==> src/rtl/arya_sched_pkg.sv <==
// Shared types and default sizes for the core dispatch scheduler and its round-robin arbiters.
package arya_sched_pkg;

  localparam int NUM_CORES_DEF = 4;
  localparam int ADDR_W_DEF    = 8;
  localparam int DATA_W_DEF    = 64;
  localparam int CORE_IDX_W    = $clog2(NUM_CORES_DEF);

  typedef enum logic [1:0] {
    IDLE    = 2'd0,
    SELECT  = 2'd1,
    WAIT    = 2'd2,
    RELEASE = 2'd3
  } sched_state_e;

endpackage

==> src/rtl/rr_arbiter.sv <==
// Combinational round-robin pick: first set request bit at or after ptr, wrapping N-1 -> 0.
module rr_arbiter
  import arya_sched_pkg::*;
#(
  parameter int N  = NUM_CORES_DEF,
  parameter int IW = CORE_IDX_W
) (
  input  logic [N-1:0]  req,
  input  logic [IW-1:0] ptr,
  output logic [N-1:0]  pick,
  output logic [IW-1:0] idx
);

  localparam int unsigned NU = N;

  logic        found;
  int unsigned c;

  always_comb begin
    pick  = '0;
    idx   = '0;
    found = 1'b0;
    c     = 0;
    for (int unsigned i = 0; i < NU; i++) begin
      c = (32'(ptr) + i) % NU;
      if (!found && req[c]) begin
        found   = 1'b1;
        pick[c] = 1'b1;
        idx     = IW'(c);
      end
    end
  end

endmodule

==> src/rtl/core_dispatch_scheduler.sv <==
// Dispatches buffered packets round-robin to enabled cores and arbitrates the shared memory port.
// Optional watchdog with sticky core_fault output: define DISPATCH_WATCHDOG_EN.
module core_dispatch_scheduler
  import arya_sched_pkg::*;
#(
  parameter int NUM_CORES   = NUM_CORES_DEF,
  parameter int ADDR_W      = ADDR_W_DEF,
  parameter int DATA_W      = DATA_W_DEF,
  parameter int MAX_BURST   = 8
`ifdef DISPATCH_WATCHDOG_EN
  ,
  parameter int TIMEOUT_CYC = 4096
`endif
) (
  input  logic                        clk,
  input  logic                        reset,
  input  logic                        pkt_rdy,
  input  logic [ADDR_W-1:0]           pkt_start_addr,
  input  logic [ADDR_W-1:0]           pkt_end_addr,
  output logic                        proc_done,
  input  logic [NUM_CORES-1:0]        core_en,
  output logic [NUM_CORES-1:0]        core_start,
  output logic [ADDR_W-1:0]           core_start_addr,
  output logic [ADDR_W-1:0]           core_end_addr,
  input  logic [NUM_CORES-1:0]        core_done,
  input  logic [NUM_CORES-1:0]        mem_req,
  input  logic [NUM_CORES*ADDR_W-1:0] mem_req_addr,
  input  logic [NUM_CORES*DATA_W-1:0] mem_req_wdata,
  input  logic [NUM_CORES-1:0]        mem_req_we,
  output logic [NUM_CORES-1:0]        mem_grant,
  output logic [ADDR_W-1:0]           mem_addr,
  output logic [DATA_W-1:0]           mem_wdata,
  output logic                        mem_wen,
`ifdef DISPATCH_WATCHDOG_EN
  output logic [NUM_CORES-1:0]        core_fault,
`endif
  output logic                        busy,
  output logic                        overrun_err
);

  localparam int IW = $clog2(NUM_CORES);
  localparam int BW = (MAX_BURST > 1) ? $clog2(MAX_BURST) : 1;
  localparam logic [IW-1:0] LAST_IDX   = IW'(NUM_CORES - 1);
  localparam logic [BW-1:0] BURST_LAST = BW'(MAX_BURST - 1);

  function automatic logic [IW-1:0] next_idx(input logic [IW-1:0] i);
    return (i == LAST_IDX) ? '0 : i + 1'b1;
  endfunction

  sched_state_e         state_q, state_d;
  logic [IW-1:0]        sel_q, core_ptr_q, cs_idx;
  logic [NUM_CORES-1:0] elig, cs_pick;
  logic                 start_fire, core_finished, timeout;

  assign start_fire    = (state_q == SELECT) && (|elig);
  assign core_finished = core_done[sel_q] || !core_en[sel_q];
  assign busy          = (state_q != IDLE);

`ifdef DISPATCH_WATCHDOG_EN
  localparam int WW = $clog2(TIMEOUT_CYC + 1);
  logic [WW-1:0] wd_cnt_q;

  assign timeout = (state_q == WAIT) && (wd_cnt_q == WW'(TIMEOUT_CYC - 1));
  assign elig    = core_en & ~core_fault;

  // A normal done in the same cycle as the timeout wins; the core is not faulted.
  always_ff @(posedge clk or negedge reset) begin
    if (!reset) begin
      wd_cnt_q   <= '0;
      core_fault <= '0;
    end else begin
      wd_cnt_q <= (state_q == WAIT) ? wd_cnt_q + 1'b1 : '0;
      if (timeout && !core_finished) core_fault[sel_q] <= 1'b1;
    end
  end
`else
  assign timeout = 1'b0;
  assign elig    = core_en;
`endif

  rr_arbiter #(.N(NUM_CORES), .IW(IW)) u_core_arb (
    .req  (elig),
    .ptr  (core_ptr_q),
    .pick (cs_pick),
    .idx  (cs_idx)
  );

  always_comb begin
    state_d = state_q;
    case (state_q)
      IDLE:    if (pkt_rdy) state_d = SELECT;
      SELECT:  if (start_fire) state_d = WAIT;
      WAIT:    if (core_finished || timeout) state_d = RELEASE;
      RELEASE: state_d = IDLE;
      default: state_d = IDLE;
    endcase
  end

  always_ff @(posedge clk or negedge reset) begin
    if (!reset) begin
      state_q         <= IDLE;
      sel_q           <= '0;
      core_ptr_q      <= '0;
      core_start      <= '0;
      proc_done       <= 1'b0;
      core_start_addr <= '0;
      core_end_addr   <= '0;
      overrun_err     <= 1'b0;
    end else begin
      state_q    <= state_d;
      core_start <= start_fire ? cs_pick : '0;
      proc_done  <= (state_q == RELEASE);
      if (state_q == IDLE && pkt_rdy) begin
        core_start_addr <= pkt_start_addr;
        core_end_addr   <= pkt_end_addr;
      end
      if (state_q != IDLE && pkt_rdy) overrun_err <= 1'b1;
      if (start_fire) begin
        sel_q      <= cs_idx;
        core_ptr_q <= next_idx(cs_idx);
      end
    end
  end

  // Memory arbiter: one arbiter instance serves both the idle pick and the burst hand-off;
  // while a grant is held it searches the other requesters starting just after the holder.
  logic [IW-1:0]        mem_idx_q, mem_ptr_q, ma_idx, ma_ptr;
  logic [BW-1:0]        burst_q;
  logic [NUM_CORES-1:0] others, ma_req, ma_pick;
  logic                 granted, holder_req, burst_done;

  assign granted    = |mem_grant;
  assign holder_req = mem_req[mem_idx_q];
  assign others     = mem_req & ~mem_grant;
  assign burst_done = (burst_q == BURST_LAST);
  assign ma_req     = granted ? others : mem_req;
  assign ma_ptr     = granted ? next_idx(mem_idx_q) : mem_ptr_q;

  rr_arbiter #(.N(NUM_CORES), .IW(IW)) u_mem_arb (
    .req  (ma_req),
    .ptr  (ma_ptr),
    .pick (ma_pick),
    .idx  (ma_idx)
  );

  always_ff @(posedge clk or negedge reset) begin
    if (!reset) begin
      mem_grant <= '0;
      mem_idx_q <= '0;
      mem_ptr_q <= '0;
      burst_q   <= '0;
    end else if (!granted) begin
      mem_grant <= ma_pick;
      mem_idx_q <= ma_idx;
      burst_q   <= '0;
    end else if (!holder_req) begin
      mem_grant <= '0;
      mem_ptr_q <= next_idx(mem_idx_q);
    end else if (burst_done && |others) begin
      mem_grant <= ma_pick;
      mem_idx_q <= ma_idx;
      mem_ptr_q <= next_idx(mem_idx_q);
      burst_q   <= '0;
    end else if (!burst_done) begin
      burst_q <= burst_q + 1'b1;
    end
  end

  always_comb begin
    mem_addr  = '0;
    mem_wdata = '0;
    mem_wen   = 1'b0;
    for (int unsigned i = 0; i < NUM_CORES; i++) begin
      if (mem_grant[i]) begin
        mem_addr  = mem_req_addr[i*ADDR_W +: ADDR_W];
        mem_wdata = mem_req_wdata[i*DATA_W +: DATA_W];
        mem_wen   = mem_req_we[i] & mem_req[i];
      end
    end
  end

endmodule

==> config.mk <==
export PLATFORM = ihp-sg13g2
export DESIGN_NAME = core_dispatch_scheduler
export DESIGN_NICKNAME = d
export VERILOG_FILES = /design/src/rtl/arya_sched_pkg.sv /design/src/rtl/rr_arbiter.sv /design/src/rtl/core_dispatch_scheduler.sv
export SDC_FILE = /design/constraint.sdc
export NUM_CORES = 1
export LEC_CHECK = 0
export BUFFER_PORTS_ARGS = -buffer_cell sg13g2_buf_4
export CAP_MARGIN = 15
export CORE_AREA = 20 20 151 154
export DETAILED_ROUTE_END_ITERATION = 8
export DIE_AREA = 0 0 171 174
export PLACE_DENSITY = 0.88
export REMOVE_ABC_BUFFERS = 1
export SLEW_MARGIN = 5
export SYNTH_ARGS = -nofsm -noshare
export SYNTH_HDL_FRONTEND = slang
export SYNTH_SLANG_ARGS = --single-unit
==> constraint.sdc <==
create_clock -name clk -period 2.65 [get_ports clk]
set_input_delay 0.265 -clock clk [delete_from_list [all_inputs] [get_ports clk]]
set_output_delay 0.265 -clock clk [all_outputs]
set_load 0.005 [all_outputs]
==> qor.yml, run 1 <==
critical_path:
  cp.arrival_ns: 1.83
  worstPathRequired_ns: 2.38
  cp_top_family: "buffers and inverters"
  timing.rr.end: "mem_idx_q[1]"
  cp_num_buf_inv: 6
  slowest_stage: "dfrbpq_1"
  cp_max_fo: 8
  reg2reg_depth: 6
  start_kind: "register"
  slowest_delay_ns: 0.22
  crit_path_frequent_cell: "buf_1"
  r2r-start: "mem_grant[3]"
  path_class: "reg -> out"
  crit_chain: "buf_1 -> buf_1 -> buf_1 -> buf_1 -> buf_1 -> a22oi_1 -> nor2_1 -> a21oi_1 -> o21ai_1 -> buf_4"
  cp-end-kind: "primary output"
  worst-r2r-setup-slack_ns: 1.18
clock_tree:
  cts_buffer_depth: 2
  htreeDepth: 3
  cts_sinks: 39
  path_clk_slew_ns: 0.04
  numCtsBuffers: 9
  cts_resized: 0
  cts_tree: "done"
  clk_latency_ns: 0.23
  post-cts-setup-buffer-count: 0
  ctsHoldBuffers: 0
  root_buffer: "buf_4"
placement:
  place_ws_ns: 0.842
  io_buffers: 422
  dp_hpwl_um: 38200
  place_congestion: 0.724
  dpl_cell_area_um2: 13700
synthesis:
  synth_area_um2: 7510
  synthCells: 642
  yosysSeqAreaShare_pct: 25.5
  synth_comb_area_leader: "compound AO/OA/AOI/OAI gates"
  synth_cell_types: 31
  synth-xor-area-share_pct: 0.193
  ys_ff_latch: 39
  yosys.area_share.simple_pct: 23.7
  ys_warn_count: 1
  syn_avg_cell_area_um2: 11.7
  synth_compound_area_share_pct: 35.8
  synthMuxAreaShare_pct: 6.38
routing:
  drtAntennaViolNets: 0
  vias: 6969
  wl_metal2_um: 17900
  detail_route.iter0.violations: 609
  wl_per_cell_um: 38.1
  dr.pass1.iters: 5
  metal3WireLength_um: 18800
  dr_wl_metal4_um: 4460
  drc: 0
  wirelength_um: 41500
  vias_per_cell: 6.39
finish:
  fill_cells: 727
  fin_area_um2: 13800
  n_antenna_cell: 0
  area_growth_pct: 84.0
  multiInputGateArea_um2: 4960
  fin_util_pct: 82.3
  finalNetCount: 1415
  drive_gt1_share_pct: 40.0
  register_area_um2: 1910
floorplan:
  rows: 34
  die_area_um2: 29800
  io_pins: 423
  core_um2: 16800
  start_util_pct: 44.7
  die_w_um: 171
  nWellTaps: 0
  dieHeight_um: 174
timing:
  setup_violations: 0
  post-route-period-util_pct: 78.9
  maxSlewViolCount: 0
  finalHoldViolCount: 0
  rsz0062_at_grt: "no"
  tightest_slew_ns: 0.371
  hold_ws_ns: 0.217
  drv_fanout: 0
  slew_headroom_pct: 85.2
  fmax_mhz: 478
  fin_ws_ns: 0.559
  clock_skew_ns: 0.00454
  period_minus_slack_ns: 2.09
power:
  comb_power_share_pct: 66.6
  power.density_nw_per_um2: 329
  power_frac_seq_pct: 27.8
  p_leak_nw: 327
  switching_share_pct: 38.4
  p_int_mw: 2.80
  irDropWorstVdd_mv: 7.40
  switchingPower_mw: 1.74
  p_clk_share_pct: 5.6
worst_hold_path:
  hold_end: "core_start[0]"
  holdPathStages: 2
  min_path_type: "in -> reg"
  min-delay-start: "core_en[0]"
global_routing:
  gr-total-overflow: 0
  first_global_vias: 6232
  antenna_found_initial: 0
  grt_pass1_wl_um: 56500
  grt_max_degree: 9
  grtUsageTotal_pct: 18.0
outcome:
  outcome: "finished clean"
job:
  cap_violations: 0
-- cell type report --
type                       count  area share (%)
timing repair buffer         507            48.8
multi-input combinational    523            35.9
sequential                    39            13.8
clock buffer                   9           0.946
inverter                      12           0.473
clock inverter                 1          0.0394
-- cells by family (layout without fill, tap and decap cells) --
family | Yosys count | in the layout
mux | 24 | 24
buf+inv | 80 | 529
compound gates | 274 | 274
simple gates | 224 | 224
flops | 39 | 39
xor+xnor | 1 | 1
-- synthesized netlist by cell type, drive strengths merged --
cell	count	area, um^2
or4	1	14.5
a21oi	90	822
nand2b	7	63.5
and3	2	25.4
nand2	85	621
o21ai	95	862
mux2	22	403
or2	5	45.4
nand3	7	63.5
nor2	82	595
dfrbpq	39	1910
xor2	1	14.5
inv	12	65.3
and2	8	72.6
nand3b	2	25.4
buf	68	572
a22oi	76	824
mux4	2	76.2
a21o	7	88.9
a221oi	6	87.1
or3	2	25.4
nand4	2	21.8
nor3	3	27.2
nor4	2	32.7
nor2b	16	145
-- metrics by stage --
| step | total power, mW | cells | TNS, ns |
|---|---|---|---|
| finish | 4.54 | 1091 | 0 |
| global route | 4.80 | 1091 | 0 |
| CTS | 4.52 | 1091 | 0 |
| detailed placement | 4.25 | 1081 | 0 |
| global placement | 4.14 | 1081 | 0 |
| floorplan | 2.61 | 574 | -43.02 |
-- power by group through the flow --
stage / logic (mW) / registers [mW] / clock network [mW]
global route: 3.24 / 1.29 / 0.283
global placement: 2.89 / 1.26 / 0
finish: 3.03 / 1.26 / 0.253
CTS: 3.00 / 1.27 / 0.260
floorplan: 1.18 / 1.43 / 0
detailed placement: 2.98 / 1.27 / 0
-- cells in the final DEF, fill, tap and decap left out, drive strengths merged, types with 8 or more instances in the layout --
master,n
buf,516
inv,13
nor2,82
a22oi,76
and2,8
mux2,22
nand2,85
dfrbpq,39
a21oi,90
nor2b,16
o21ai,95
-- metal layers --
layer / global-route usage [%] / part of all wire (%) / up-vias
Metal2: 42.2 / 43 / 3232
Metal1: - / - / 3215
Metal3: 27.6 / 45 / 492
Metal4: 3.37 / 11 / 30
Metal5: 0.468 / 1.0 / -
-- flip-flops by register name (all words and copies together), names as in the netlist --
register and count:
sel_q 2, mem_ptr_q 2, mem_grant 4, burst_q 3
core_start_addr 8, core_start 4, core_end_addr 8, core_ptr_q 2
mem_idx_q 2, state_q 2, proc_done 1, overrun_err 1
-- worst max-delay path by stage --
stage	start	slack, ns	depth (start not counted)	end
after floorplan	mem_grant[1]	-0.60	5	mem_wen
after global placement	mem_grant[1]	0.90	10	mem_wdata[55]
after detailed placement	mem_grant[1]	0.84	10	mem_addr[0]
after CTS	mem_grant[1]	0.59	10	mem_addr[0]
after global routing	mem_grant[1]	0.42	10	mem_wdata[59]
final	mem_grant[1]	0.56	10	mem_addr[0]
Note: power is estimated with default switching activity, not from simulation.
==> inputs of run 2 (changes only) <==
- CORE_AREA: 20 20 151 154 -> 20 20 157 160
- DIE_AREA: 0 0 171 174 -> 0 0 177 180
- PLACE_DENSITY: 0.88 -> 0.81
- clock period: 2.65 -> 2.18 ns (I/O delays scaled with it)
==> run 2 against run 1 <==
Compared with the run above: sequential power up 22%; combinational power up 19%; critical path depth down 1; worst hold slack worse by 0.035 ns; first-iteration DRC count down 12%; clock power up 19%; clock skew up 0.0015 ns; sequential share of layout area about the same; cell area about the same; clock-buffer cell count unchanged; final cell count about the same; total power up 20%.
==> qor.yml, run 2 (same netlist as run 1, synthesis figures left out) <==
outcome:
  outcome: "finished clean"
routing:
  wirelength_um: 41300  # -0.66%
  detail_route.iter0.violations: 537  # -12%
  wl_per_cell_um: 37.9  # -0.57%
  vias_per_cell: 6.32  # -1.0%
  drc: 0  # unchanged
  drtAntennaViolNets: 0  # unchanged
  dr.pass1.iters: 5  # unchanged
  vias: 6891  # -1.1%
timing:
  period_minus_slack_ns: 1.91
  hold_ws_ns: 0.182  # -0.0350 ns
  post-route-period-util_pct: 87.5
  slew_headroom_pct: 86.0  # +0.84 points
  fmax_mhz: 524
  drv_fanout: 0  # unchanged
  maxSlewViolCount: 0  # unchanged
  tightest_slew_ns: 0.350  # -0.0210 ns
  setup_violations: 0  # unchanged
  rsz0062_at_grt: "no"
  fin_ws_ns: 0.272  # -0.287 ns
  clock_skew_ns: 0.00603  # +0.00150 ns
  finalHoldViolCount: 0  # unchanged
global_routing:
  grt_max_degree: 9  # unchanged
  grt_pass1_wl_um: 56700  # +0.29%
  gr-total-overflow: 0  # unchanged
  first_global_vias: 6349  # +1.9%
  grtUsageTotal_pct: 16.7  # -1.3 points
  antenna_found_initial: 0  # unchanged
critical_path:
  worstPathRequired_ns: 1.96  # -0.42 ns
  r2r-start: "mem_grant[2]"
  cp-startpoint: "mem_grant[1]"
  worst-r2r-setup-slack_ns: 0.79  # -0.39 ns
  reg2reg_depth: 6  # unchanged
  cp_max_fo: 8  # unchanged
  path_class: "reg -> out"
  cp-endpoint: "mem_wdata[24]"
  timing.rr.end: "mem_grant[3]"
  cp-end-kind: "primary output"
  start_kind: "register"
  cp.arrival_ns: 1.69  # -0.14 ns
floorplan:
  rows: 36  # +5.9%
  dieHeight_um: 180  # +3.4%
  die_w_um: 177  # +3.5%
  start_util_pct: 40.3  # -4.4 points
  nWellTaps: 0  # unchanged
  io_pins: 423  # unchanged
  die_area_um2: 31900  # +7.1%
  core_um2: 18600  # +11%
finish:
  final_common_cell: "buf_4"
  fill_cells: 905  # +24%
  area_growth_pct: 83.9  # about the same
  mostFrequentLayoutCells: "buf_4, o21ai_1, a21oi_1, nand2_1, buf_1"
  n_antenna_cell: 0  # unchanged
  reg_top3: "core_end_addr x8, core_start_addr x8"
  fin_util_pct: 74.2  # -8.1 points
  drive_gt1_share_pct: 40.1  # +0.13 points
  finalNetCount: 1414  # -0.071%
clock_tree:
  root_buffer: "buf_4"
  cts_tree: "done"
  post-cts-setup-buffer-count: 0  # unchanged
  path_clk_slew_ns: 0.04  # about the same
  cts_buffer_depth: 2  # unchanged
  numCtsBuffers: 9  # unchanged
  cts_sinks: 39  # unchanged
  ctsHoldBuffers: 0  # unchanged
  htreeDepth: 3  # unchanged
  cts_resized: 0  # unchanged
  clk_latency_ns: 0.22  # about the same
job:
  cap_violations: 0  # unchanged
power:
  power.density_nw_per_um2: 395  # +20%
  p_leak_nw: 436  # +33%
  irDropWorstVdd_mv: 5.16  # -30%
placement:
  place_congestion: 0.757  # +4.5%
  place_ws_ns: 0.535  # -0.307 ns
  dp_hpwl_um: 38100  # -0.17%
  io_buffers: 422  # unchanged
worst_hold_path:
  min_path_type: "in -> reg"
-- run 2: changes by cell type in the layout (fill, tap and decap cells not counted) --
cell	previous run	this run
buf_1	85	83
buf_2	0	1
-- run 2: worst min-delay path by stage --
| stage | startpoint | endpoint | slack, ns | depth (start not counted) |
|---|---|---|---|---|
| 2_1_floorplan | burst_q[2] | burst_q[2] | 0.27 | 2 |
| 4_1_cts | pkt_start_addr[7] | core_start_addr[7] | 0.17 | 2 |
| 5_1_grt | pkt_start_addr[7] | core_start_addr[7] | 0.16 | 2 |
| 3_3_place_gp | overrun_err | overrun_err | 0.28 | 1 |
| 6_report | pkt_start_addr[7] | core_start_addr[7] | 0.18 | 2 |
| 3_5_place_dp | burst_q[2] | burst_q[2] | 0.28 | 2 |
-- run 2: per-layer routing --
| metal | track usage [%] | vias up | share of wire (%) | wire length [um] |
|---|---|---|---|---|
| Metal1 | - | 3210 | - | - |
| Metal2 | 39.9 | 3231 | 45 | 18700 |
| Metal3 | 24.7 | 416 | 44 | 18000 |
| Metal4 | 2.93 | 34 | 9.2 | 3790 |
| Metal5 | 1.10 | - | 1.9 | 779 |
-- run 2: cell type report --
type,instances,area [um^2],area share (%)
flip-flops and latches,39,1910,13.8
inverters,12,65.3,0.473
repair buffers,506,6740,48.8
clock inverters,1,5.44,0.0394
clock buffers,9,131,0.946
multi-input cells,523,4960,35.9
-- run 2: power by group --
group / internal [mW] / switching (mW)
sequential: 1.38 / 0.157
clock: 0.152 / 0.149
combinational: 1.87 / 1.75
total: 3.40 / 2.05
-- run 2: per-stage QoR --
stage | setup TNS (ns) | total power, mW | instance area [um^2] | cells
after floorplan | -77.70 | 3.17 | 6930 | 574
after global placement | 0 | 5.03 | 13700 | 1080
after detailed placement | 0 | 5.13 | 13700 | 1080
after CTS | 0 | 5.45 | 13800 | 1090
after global routing | 0 | 5.80 | 13800 | 1090
final | 0 | 5.46 | 13800 | 1090
-- run 2: critical path: stages, from the launching register on --
cell and delay [ns]:
dfrbpq_1 0.26, buf_2 0.17, buf_1 0.18, buf_1 0.19
buf_1 0.21, a22oi_1 0.11, nor2_1 0.08, a21oi_1 0.05
o21ai_1 0.11, buf_4 0.12
